==> src/rtl/input_port_buffer_pkg.sv <==
// Shared flit framing codes and framing-FSM states for the router input port buffer.
package input_port_buffer_pkg;

  localparam int unsigned IPB_DATA_WIDTH = 32;
  localparam int unsigned FLIT_TYPE_W    = 2;

  typedef enum logic [FLIT_TYPE_W-1:0] {
    FLIT_INVALID = 2'b00,
    FLIT_HEAD    = 2'b01,
    FLIT_BODY    = 2'b10,
    FLIT_TAIL    = 2'b11
  } flit_type_e;

  typedef enum logic {
    IPB_IDLE = 1'b0,
    IPB_PKT  = 1'b1
  } ipb_state_e;

endpackage

==> src/rtl/input_port_buffer_fifo_mem.sv <==
// Flit storage: DEPTH x DATA_WIDTH array, synchronous write, asynchronous read.
module input_port_buffer_fifo_mem #(
  parameter int unsigned DATA_WIDTH = 32,
  parameter int unsigned DEPTH      = 4,
  parameter int unsigned AW         = 2
) (
  input  logic                  clk,
  input  logic                  we,
  input  logic [AW-1:0]         waddr,
  input  logic [DATA_WIDTH-1:0] wdata,
  input  logic [AW-1:0]         raddr,
  output logic [DATA_WIDTH-1:0] rdata
);

  logic [DATA_WIDTH-1:0] mem [DEPTH];

  always_ff @(posedge clk) begin
    if (we) mem[waddr] <= wdata;
  end

  assign rdata = mem[raddr];

endmodule

==> src/rtl/input_port_buffer.sv <==
// Router input port: FWFT flit FIFO with upstream credit return, framing tracker and
// sticky overflow/protocol error flags.
module input_port_buffer
  import input_port_buffer_pkg::*;
#(
  parameter int unsigned DATA_WIDTH = IPB_DATA_WIDTH,
  parameter int unsigned DEPTH      = 4,
  parameter int unsigned CNT_W      = $clog2(DEPTH) + 1
) (
  input  logic                   clk,
  input  logic                   rst,
  input  logic [DATA_WIDTH-1:0]  datain,
  input  logic                   validin,
  input  logic                   rd_en,
  output logic [DATA_WIDTH-1:0]  dataout,
  output logic [FLIT_TYPE_W-1:0] flit_type,
  output logic                   empty,
  output logic                   full,
  output logic [CNT_W-1:0]       count,
  output logic                   credit_out,
  output logic                   pkt_active,
  output logic                   err_overflow,
  output logic                   err_protocol
);

  localparam int unsigned AW = (DEPTH > 1) ? $clog2(DEPTH) : 1;

  logic [AW-1:0]         wr_ptr;
  logic [AW-1:0]         rd_ptr;
  logic [DATA_WIDTH-1:0] rd_data;
  logic                  push;
  logic                  pop;
  flit_type_e            pop_type;
  ipb_state_e            state;

  input_port_buffer_fifo_mem #(
    .DATA_WIDTH (DATA_WIDTH),
    .DEPTH      (DEPTH),
    .AW         (AW)
  ) u_mem (
    .clk   (clk),
    .we    (push),
    .waddr (wr_ptr),
    .wdata (datain),
    .raddr (rd_ptr),
    .rdata (rd_data)
  );

  assign empty = (count == '0);
  assign full  = (count == CNT_W'(DEPTH));
  // A full buffer still accepts a flit when a pop frees a slot in the same cycle.
  assign push  = validin && (!full || pop);
  assign pop   = rd_en && !empty;

  // Gating on empty hides stale memory and forces zero as soon as reset clears count.
  assign dataout   = empty ? '0 : rd_data;
  assign flit_type = dataout[DATA_WIDTH-1 -: FLIT_TYPE_W];
  assign pop_type  = flit_type_e'(rd_data[DATA_WIDTH-1 -: FLIT_TYPE_W]);

  always_ff @(posedge clk or negedge rst) begin
    if (!rst) begin
      wr_ptr       <= '0;
      rd_ptr       <= '0;
      count        <= '0;
      credit_out   <= 1'b0;
      state        <= IPB_IDLE;
      pkt_active   <= 1'b0;
      err_overflow <= 1'b0;
      err_protocol <= 1'b0;
    end else begin
      if (push) wr_ptr <= wr_ptr + AW'(1);
      if (pop)  rd_ptr <= rd_ptr + AW'(1);

      case ({push, pop})
        2'b10:   count <= count + CNT_W'(1);
        2'b01:   count <= count - CNT_W'(1);
        default: count <= count;
      endcase

      credit_out <= pop;

      if (validin && full && !pop) err_overflow <= 1'b1;

      if (pop) begin
        case (state)
          IPB_IDLE: begin
            if (pop_type == FLIT_HEAD) begin
              state      <= IPB_PKT;
              pkt_active <= 1'b1;
            end else begin
              err_protocol <= 1'b1;
            end
          end
          IPB_PKT: begin
            case (pop_type)
              FLIT_BODY: ;
              FLIT_TAIL: begin
                state      <= IPB_IDLE;
                pkt_active <= 1'b0;
              end
              default: err_protocol <= 1'b1;
            endcase
          end
          default: begin
            state      <= IPB_IDLE;
            pkt_active <= 1'b0;
          end
        endcase
      end
    end
  end

endmodule

==> config.mk <==
export PLATFORM = asap7
export DESIGN_NAME = input_port_buffer
export DESIGN_NICKNAME = d
export VERILOG_FILES = /design/src/rtl/input_port_buffer_pkg.sv /design/src/rtl/input_port_buffer_fifo_mem.sv /design/src/rtl/input_port_buffer.sv
export SDC_FILE = /design/constraint.sdc
export NUM_CORES = 1
export LEC_CHECK = 0
export CORE_UTILIZATION = 60
export CORNER = TC
export CTS_CLUSTER_SIZE = 24
export DETAILED_ROUTE_END_ITERATION = 12
export DONT_BUFFER_PORTS = 1
export PLACE_DENSITY_LB_ADDON = 0.3
export SETUP_SLACK_MARGIN = 15.0
export SYNTH_ARGS = -nofsm -noshare
export SYNTH_HDL_FRONTEND = slang
export SYNTH_SLANG_ARGS = --single-unit
==> constraint.sdc <==
# times in ps, capacitances in fF
create_clock -name clk -period 430 [get_ports clk]
set_input_delay 21.5 -clock clk [delete_from_list [all_inputs] [get_ports clk]]
set_output_delay 21.5 -clock clk [all_outputs]
set_load 5 [all_outputs]
==> results of run 1 <==
==> power groups by stage <==
stage / clock (uW) / combinational (uW) / sequential, uW
after floorplan: 0 / 1150 / 891
after global placement: 0 / 1130 / 920
after detailed placement: 0 / 1140 / 923
after CTS: 416 / 1260 / 912
after global routing: 429 / 1380 / 913
final: 415 / 1320 / 900
==> cells by family (layout without fill, tap and decap cells) <==
group | after synthesis | in the layout | synth area share, %
buf+inv | 135 | 336 | 10.7
flops | 140 | 140 | 43.1
compound gates | 240 | 240 | 25.7
other cells | 1 | 12 | 0.0450
simple gates | 217 | 217 | 19.8
xor+xnor | 4 | 4 | 0.660
==> state kept, by name, indices dropped and copies added, names as in the netlist <==
register,flops
rd_ptr,2
credit_out,1
err_protocol,1
count,3
pkt_active,1
wr_ptr,2
u_mem.mem,128
err_overflow,1
state,1
==> area by class of cell <==
type	instances	area (um^2)	share of cell area, %
sequential	140	41.9	36.0
tie	12	0.525	0.451
timing repair buffer	225	17.2	14.8
clock inverter	6	0.467	0.401
clock buffer	26	5.32	4.57
inverter	79	3.46	2.97
tap	92	2.68	2.31
multi-input combinational	461	44.8	38.5
==> critical path: cells and delay by family (launching register included) <==
family	cells	cell delay (ps)
and+or+nand+nor	2	108
buffers and inverters	2	90
DFF	1	89
==> cells in the mapped netlist (4+ instances only) <==
cell type and count:
BUFx3 17, NOR2x1 133, DFFHQNx1 128, OA21x2 34, AND3x1 6, AO21x1 50, OA211x2 67, AO21x2 83
BUFx12f 12, INVx1 79, AND2x2 4, BUFx2 22, NAND2x1 65, XNOR2x2 4, BUFx6f 5, DFFASRHQNx1 12
==> metal layers <==
layer | vias up | routed length (um)
M3 | 326 | 884
M4 | 67 | 163
M7 | - | 0
M5 | 0 | 48
M2 | 3599 | 666
M1 | 2793 | -
M6 | 0 | 0
==> worst paths after layout <==
path                                          to  slack, ps
worst min register to register      err_protocol         56
worst max-delay path                 dataout[31]         35
min in group asynchronous                  state         21
worst max register to register  u_mem.mem[0][27]         82
worst min-delay path                  credit_out         10
max in group asynchronous              rd_ptr[1]        385
==> metrics by stage <==
stage	hold WS [ps]	worst slack (ps)	instance area (um^2)
finish	10.2	35.3	116
detailed placement	0.544	107	94.8
floorplan	0.337	158	97.7
global route	7.51	18.0	116
global placement	0.566	112	94.8
CTS	-54.3	19.1	113
==> what timing repair did <==
| item | 4_1_cts | 5_1_grt |
|---|---|---|
| hold buffers | 166 | 38 |
| setup endpoints to repair | 0 | 27 |
| setup buffers | 0 | 9 |
| hold endpoints to repair | 151 | 48 |
==> flow_summary.yaml, run 1 <==
layout:
  final_util_pct: 73.8
  area_growth_pct: 19.7
  finalNetCount: 972
  final_common_cell: "BUFx2"
  final_cells: 1041
  mostFrequentLayoutCells: "BUFx2 (206), NOR2x1 (133), DFFHQNx1 (128), AO21x2 (83), INVx1 (79)"
  drive_gt1_share_pct: 47.9
  fillCellCount: 756
  n_antenna_cell: 0
yosys:
  yosysUniqueCellTypes: 26
  avgSynthCellArea_um2: 0.132
  synth_area_um2: 97.2
  synth_area_leaders: "DFFHQNx1 (38%), NOR2x1 (12%), AO21x2 (8.7%), OA211x2 (8.0%), NAND2x1 (5.9%)"
  synth_seq_area_share_pct: 43.1
  synthFlopType: "DFFHQNx1"
  yosysWarnings: 1
  synth-seq-cells: 140
  synth_top_cell_area_share_pct: 38.4
  yosysTopAreaCell: "DFFHQNx1"
  postSynthCellCount: 737
  synthArstFlopShare_pct: 8.57
critical_path:
  rr_worst_depth: 7
  worstPathRequired_ps: 409
  path_cells: "NAND3x1 > INVx1 > NOR2x1 > BUFx6f"
  reg2reg_from: "count[0]"
  max_stage_delay_ps: 89
  endpoint_kind: "primary output"
  crit_slowest_cell: "DFFASRHQNx1"
  crit_type: "flop to primary output"
  critical_path.startpoint: "count[1]"
  crit_arrival_ps: 373
  crit_path_max_fanout: 15
  cp-start-kind: "flop"
detailed_routing:
  via_count: 6785
  drtPass1Iterations: 4
  wire_per_inst_um: 1.69
  vias_per_cell: 6.52
  drc: 0
  drt_iter0_markers: 190
  wirelength_um: 1760
  antenna_left: 0
global_route:
  use_m3_pct: 21.0
  grt.overflow.total: 0
  grt_max_degree: 65
  busiest_layer: "M2"
  grtUsagem2_pct: 21.4
  grtUsageTotal_pct: 10.1
  first_global_vias: 6376
  grt_pass1_wl_um: 2840
  grt_use_m4_pct: 3.45
placement:
  hpwlAfterDp_um: 1030
  port_buffers: 0
  dp_cells: 796
  gp_congestion: 0.575
pwr:
  internal_power_uw: 1670
  switching_share_pct: 36.6
  power_frac_comb_pct: 50.0
  seqPwrFrac_pct: 34.2
  power.switching_uw: 962
  pwr-share-clk_pct: 15.8
  leakage_uw: 0.0951
  p_per_area_mw_per_mm2: 22600
  total_power_uw: 2630
  ir_drop_mv: 7.80
clock_network:
  clock_tree.htree_level_count: 4
  clkLatencyLatePin_ps: 82
  root_buffer: "BUFx4"
  cts_tree: "built"
  cts_inserted_buffers: 17
  clock_sinks: 140
  cts_resized: 0
  clockBufferDepth: 2
  cts.clk_slew.worst_paths_ps: 14
sta:
  post-route-period-util_pct: 91.8
  min_period_ps: 395
  slew_viol_final: 0
  fin_skew_ps: 4.31
  finalSetupViolCount: 0
  rsz0062_at_grt: "no"
  tns_ps: 0
  hold_viol_final: 0
  fmaxAchievable_ghz: 2.53
  slew_headroom_pct: 58.2
  tightest_slew_ps: 134
floorplanning:
  fp.dieH_um: 14.7
  initial_utilization_pct: 61.7
  io_pins: 79
  dieArea_um2: 217
  die_x_um: 14.7
  core_um2: 158
  rows: 46
worst_hold_path:
  min_path_cells: 4
  min_from: "rd_en"
  min_path_type: "input port to flop"
run_status:
  status: "completed"
flow_run:
  cap_viol_max_count: 0
Note: power is estimated with default switching activity, not from simulation.
==> inputs of run 2 (changes only) <==
--- a/config.mk
+++ b/config.mk
@@ -5,6 +5,7 @@
 export SDC_FILE = /design/constraint.sdc
 export NUM_CORES = 1
 export LEC_CHECK = 0
+export CORE_ASPECT_RATIO = 0.75
 export CORE_UTILIZATION = 60
 export CORNER = TC
 export CTS_CLUSTER_SIZE = 24
==> constraint.sdc (replaced) <==
# times in ps, capacitances in fF
create_clock -name clk -period 430 [get_ports clk]
set_input_delay 86 -clock clk [delete_from_list [all_inputs] [get_ports clk]]
set_output_delay 86 -clock clk [all_outputs]
set_load 5 [all_outputs]
==> flow_summary.yaml, run 2 (synthesis results as in run 1) <==
layout:
  reg.largest.list: "u_mem.mem: 128 flops, count: 3 flops"
  fin_area_um2: 101
  finalNetCount: 767
  largest_register_ffs: 128
  final_util_pct: 64.1
  mostFrequentLayoutCells: "NOR2x1 (132), DFFHQNx1 (128), AO21x2 (83), INVx1 (78), OA211x2 (67)"
  drive_gt1_share_pct: 33.9
  n_antenna_cell: 0
  regMostFlops: "u_mem.mem"
  final_common_cell: "NOR2x1"
  area_growth_pct: 4.19
  fillCellCount: 795
worst_hold_path:
  min_path_type: "input port to flop"
sta:
  post-route-period-util_pct: 95.0
  rsz0062_at_grt: "yes"
  tightest_slew_ps: 209
  min_period_ps: 409
  slew_viol_final: 0
  finalSetupViolCount: 0
  fin_skew_ps: 5.67
  tns_ps: 0
  hold_viol_final: 0
  hold_slack_ps: 4.65
  fmaxAchievable_ghz: 2.45
  slew_headroom_pct: 34.8
placement:
  port_buffers: 0
  gp_congestion: 0.556
  hpwlAfterDp_um: 973
  placement.cell_area_um2: 94.2
pwr:
  internal_power_uw: 1580
  switching_share_pct: 36.6
  seqPwrFrac_pct: 35.9
  power.switching_uw: 912
  pwr-share-clk_pct: 16.6
  leakage_uw: 0.0808
  p_per_area_mw_per_mm2: 24600
  power_frac_comb_pct: 47.5
  ir_drop_mv: 8.45
floorplanning:
  die_x_um: 16.7
  core_um2: 158
  fp.dieH_um: 13.0
  io_pins: 79
  rows: 40
  initial_utilization_pct: 61.5
  dieArea_um2: 217
critical_path:
  crit_arrival_ps: 323
  crit_type: "flop to primary output"
  worstPathRequired_ps: 344
  crit_path_max_fanout: 64
  endpoint_kind: "primary output"
  cp-start-kind: "flop"
clock_network:
  clock_tree.htree_level_count: 4
  clockBufferDepth: 2
  clkLatencyLatePin_ps: 83
  root_buffer: "BUFx4"
  cts.clk_slew.worst_paths_ps: 15
  cts_inserted_buffers: 17
  clock_sinks: 140
  cts_tree: "built"
detailed_routing:
  drc: 0
  via_count: 5912
  vias_per_cell: 7.17
  wire_per_inst_um: 1.96
  drt_iter0_markers: 108
  antenna_left: 0
  wirelength_um: 1620
  drtPass1Iterations: 4
global_route:
  grt_pass1_wl_um: 2570
  grt_max_degree: 67
  first_global_vias: 5388
  grtUsageTotal_pct: 9.15
  grt.overflow.total: 0
run_status:
  status: "completed"
flow_run:
  cap_viol_max_count: 0
-- run 2: cell count changes in the layout (fill, tap and decap cells not counted) --
cell / change
NOR2x1: -1
INVx5: -1
BUFx4f: +5
BUFx6f: -3
BUFx12: +1
BUFx2: -200
BUFx3: -6
INVx3: -4
BUFx4: +3
NOR2x2: +1
INVx2: +1
INVx1: -1
-- run 2: repair_timing --
action | 4_1_cts | 5_1_grt
gates resized for setup | 2 | 10
setup endpoints to repair | 2 | 34
hold buffers | 1 | 1
setup buffers | 0 | 7
gates cloned | 0 | 2
endpoints found under the hold margin | 12 | 4
-- run 2: worst max-delay path, cell delays in order (launching register included) --
cell	delay, ps
DFFASRHQNx1	79
BUFx10	48
NAND2x1	28
OA211x2	30
OA21x2	32
-- run 2: area by class of cell --
| class | instances | area (um^2) | share of cell area (%) |
|---|---|---|---|
| Clock buffer | 31 | 5.73 | 5.66 |
| Timing Repair Buffer | 20 | 2.35 | 2.32 |
| Multi-Input combinational cell | 461 | 44.9 | 44.3 |
| Inverter | 79 | 3.47 | 3.43 |
| Tap cell | 80 | 2.33 | 2.30 |
| Tie cell | 12 | 0.525 | 0.518 |
| Clock inverter | 1 | 0.0729 | 0.0720 |
| Sequential cell | 140 | 41.9 | 41.4 |
-- run 2: power groups by stage --
stage / logic [uW] / clock network (uW) / registers (uW)
after detailed placement: 1150 / 0 / 909
after floorplan: 1150 / 0 / 891
after global placement: 1140 / 0 / 906
after global routing: 1240 / 431 / 907
final: 1180 / 415 / 895
after CTS: 1160 / 418 / 898
-- run 2: metrics by stage --
step / std cells / setup slack [ps] / total power [uW]
2_1_floorplan: 748 / 93.3 / 2040
3_3_place_gp: 781 / 94.4 / 2040
6_report: 824 / 21.4 / 2490
5_1_grt: 824 / 13.1 / 2580
3_5_place_dp: 781 / 94.3 / 2060
4_1_cts: 814 / 15.9 / 2470
-- run 2: worst paths after layout --
path | startpoint | end | slack (ps) | cells after the start
max in group asynchronous | rst | count[0] | 388 | 2
max reg2reg | count[1] | u_mem.mem[2][17] | 74 | 7
min in group asynchronous | rst | wr_ptr[1] | 19 | 2
min | datain[14] | u_mem.mem[3][14] | 5 | 1
max | rd_ptr[0] | dataout[18] | 21 | 4
min reg2reg | err_protocol | err_protocol | 57 | 1
-- run 2: metal layers --
layer  wire [um]  vias to the layer above  GRT usage (%)  share of wire [%]
M4           174                       71           4.69                 11
M3           739                      277           17.5                 46
M7             0                        -              0                  0
M5            50                        0           2.53                3.1
M6             0                        0              0                  0
M1             -                     2383              -                  -
M2           650                     3181           20.2                 40
==> inputs of run 3 (changes only) <==
--- a/config.mk
+++ b/config.mk
@@ -15,4 +15,6 @@
 export SETUP_SLACK_MARGIN = 15.0
 export SYNTH_ARGS = -nofsm -noshare
 export SYNTH_HDL_FRONTEND = slang
+export SYNTH_HIERARCHICAL = 1
+export SYNTH_MINIMUM_KEEP_SIZE = 0
 export SYNTH_SLANG_ARGS = --single-unit
==> flow_summary.yaml, run 3 <==
run_status:
  status: "completed"
yosys:
  synth_area_um2: 102
  synth_area_leaders: "DFFHQNx1 (36%), OA21x2 (10%), AO21x1 (6.7%), NAND2x1 (5.6%), INVx1 (4.7%)"
  synth_common_cells: "DFFHQNx1 (128), INVx1 (111), OA21x2 (101), AO21x1 (79), NAND2x1 (66)"
  yosysWarnings: 33
  yosysTopAreaCell: "DFFHQNx1"
  avgSynthCellArea_um2: 0.124
  synth_top_cell_area_share_pct: 36.4
  synth.most_common_cell: "DFFHQNx1"
  yosysUniqueCellTypes: 35
  synthArstFlopShare_pct: 8.57
  synth_seq_area_share_pct: 40.9
  postSynthCellCount: 823
  synth-seq-cells: 140
  synthFlopType: "DFFHQNx1"
layout:
  n_antenna_cell: 0
  final_cells: 898
  finalNetCount: 845
  largest_register_ffs: 128
  mostFrequentLayoutCells: "DFFHQNx1 (128), INVx1 (108), OA21x2 (101), AO21x1 (77), NAND2x1 (64)"
  final_util_pct: 64.9
  area_growth_pct: 5.21
  drive_gt1_share_pct: 32.5
  fin_area_um2: 108
  reg.largest.list: "u_mem/mem: 128 flops, count: 3 flops"
  final_common_cell: "DFFHQNx1"
  regMostFlops: "u_mem/mem"
  fillCellCount: 844
critical_path:
  reg2reg_from: "count[0]"
  cp-start-kind: "flop"
  r2r_slack_ps: 27
  rr_worst_depth: 6
  worstPathRequired_ps: 344
  critical_path.startpoint: "rd_ptr[1]"
  crit_type: "flop to primary output"
  r2r-end: "u_mem/mem[1][17]"
  crit_end: "dataout[21]"
  endpoint_kind: "primary output"
  crit_path_max_fanout: 6
  crit_arrival_ps: 331
sta:
  slew_headroom_pct: 43.8
  min_period_ps: 417
  fmaxAchievable_ghz: 2.40
  hold_slack_ps: 4.55
  tightest_slew_ps: 180
  slew_viol_final: 0
  tns_ps: 0
  hold_viol_final: 0
  rsz0062_at_grt: "yes"
  post-route-period-util_pct: 97.1
  finalSetupViolCount: 0
  fin_skew_ps: 5.81
detailed_routing:
  vias_per_cell: 7.86
  wire_per_inst_um: 2.31
  drt_iter0_markers: 125
  drc: 0
  drtPass1Iterations: 4
  via_count: 7056
  antenna_left: 0
  wirelength_um: 2070
clock_network:
  cts.clk_slew.worst_paths_ps: 15
  clock_sinks: 140
  cts_inserted_buffers: 17
  clkLatencyLatePin_ps: 83
  cts_tree: "built"
  clock_tree.htree_level_count: 4
  root_buffer: "BUFx4"
  clockBufferDepth: 2
placement:
  placement.cell_area_um2: 99.4
  dp_cells: 856
  port_buffers: 0
  gp_congestion: 0.595
  hpwlAfterDp_um: 1270
floorplanning:
  fp.dieH_um: 13.3
  core_um2: 166
  io_pins: 79
  initial_utilization_pct: 61.6
  die_x_um: 17.1
  rows: 41
  dieArea_um2: 228
pwr:
  leakage_uw: 0.0893
  ir_drop_mv: 8.60
  p_per_area_mw_per_mm2: 24200
worst_hold_path:
  min_path_type: "input port to asynchronous set/reset pin"
global_route:
  grtUsageTotal_pct: 10.9
  grt.overflow.total: 0
  grt_max_degree: 65
  grt_pass1_wl_um: 3170
  first_global_vias: 6288
flow_run:
  cap_viol_max_count: 0
-- run 3: cell count changes after synthesis, moves of 31 or more --
cell / before / now
AO21x2: 83 / 20
AND4x1: 0 / 33
INVx1: 79 / 111
OR3x1: 2 / 33
AND2x2: 4 / 35
OA21x2: 34 / 101
OR4x1: 0 / 33
NOR2x1: 133 / 34
OA211x2: 67 / 32
-- run 3: layout make-up --
| cell class | count | area [um^2] | area share (%) |
|---|---|---|---|
| Sequential cell | 140 | 41.9 | 38.9 |
| Multi-Input combinational cell | 493 | 49.3 | 45.8 |
| Clock inverter | 1 | 0.0729 | 0.0676 |
| Inverter | 116 | 5.35 | 4.96 |
| Tie cell | 12 | 0.525 | 0.487 |
| Clock buffer | 25 | 4.62 | 4.29 |
| Tap cell | 82 | 2.39 | 2.22 |
| Timing Repair Buffer | 29 | 3.62 | 3.35 |
-- run 3: through the flow --
stage                     power (uW)  setup slack, ps
after floorplan                 2090             81.3
after global placement          2110             51.4
after detailed placement        2130             44.1
after CTS                       2520             6.58
after global routing            2690             4.51
final                           2610             12.6
-- run 3: worst min path at each step --
| stage | start | to | slack (ps) | cells after the start |
|---|---|---|---|---|
| global placement | wr_ptr[1] | wr_ptr[1] | 59 | 1 |
| finish | rst | count[0] | 5 | 1 |
| detailed placement | wr_ptr[1] | wr_ptr[1] | 60 | 1 |
| floorplan | wr_ptr[0] | wr_ptr[0] | 57 | 1 |
| CTS | rst | count[0] | 3 | 1 |
| global route | rst | count[0] | 0.5 | 1 |
-- run 3: what timing repair did --
item / CTS / global route
setup endpoints to repair: 35 / 33
gates cloned: 1 / 3
hold buffers: 1 / 0
gates resized for setup: 8 / 30
setup buffers: 5 / 6
pin swaps: 1 / 1
endpoints found under the hold margin: 12 / 0
-- run 3: cell families after synthesis --
| logic type | count (synthesis) | share of synthesized area (%) |
|---|---|---|
| simple gates | 249 | 22.7 |
| buf+inv | 190 | 12.4 |
| compound gates | 238 | 23.2 |
| xor+xnor | 5 | 0.811 |
| other cells | 1 | 0.0427 |
| flops | 140 | 40.9 |
-- run 3: routing by layer --
| layer | wire length, um | up-vias | global-route usage (%) |
|---|---|---|---|
| M1 | - | 2693 | - |
| M2 | 802 | 3755 | 26.3 |
| M3 | 954 | 538 | 20.4 |
| M4 | 255 | 70 | 3.84 |
| M5 | 60 | 0 | 2.93 |
| M6 | 0 | 0 | 0 |
| M7 | 0 | - | 0 |
-- run 3: worst max-delay path: stages (launching register included) --
cell and delay (ps):
DFFASRHQNx1 70, INVx3 24, BUFx6f 24, BUFx3 22
NAND2x1 9, OA211x2 35, AO21x1 28, AND2x2 33
-- run 3: report_power, final --
group / internal [uW] / total [uW] / leakage (uW) / switching [uW]
combinational: 658 / 1400 / 0.0510 / 743
clock: 217 / 358 / 0.00681 / 141
sequential: 738 / 852 / 0.0314 / 114
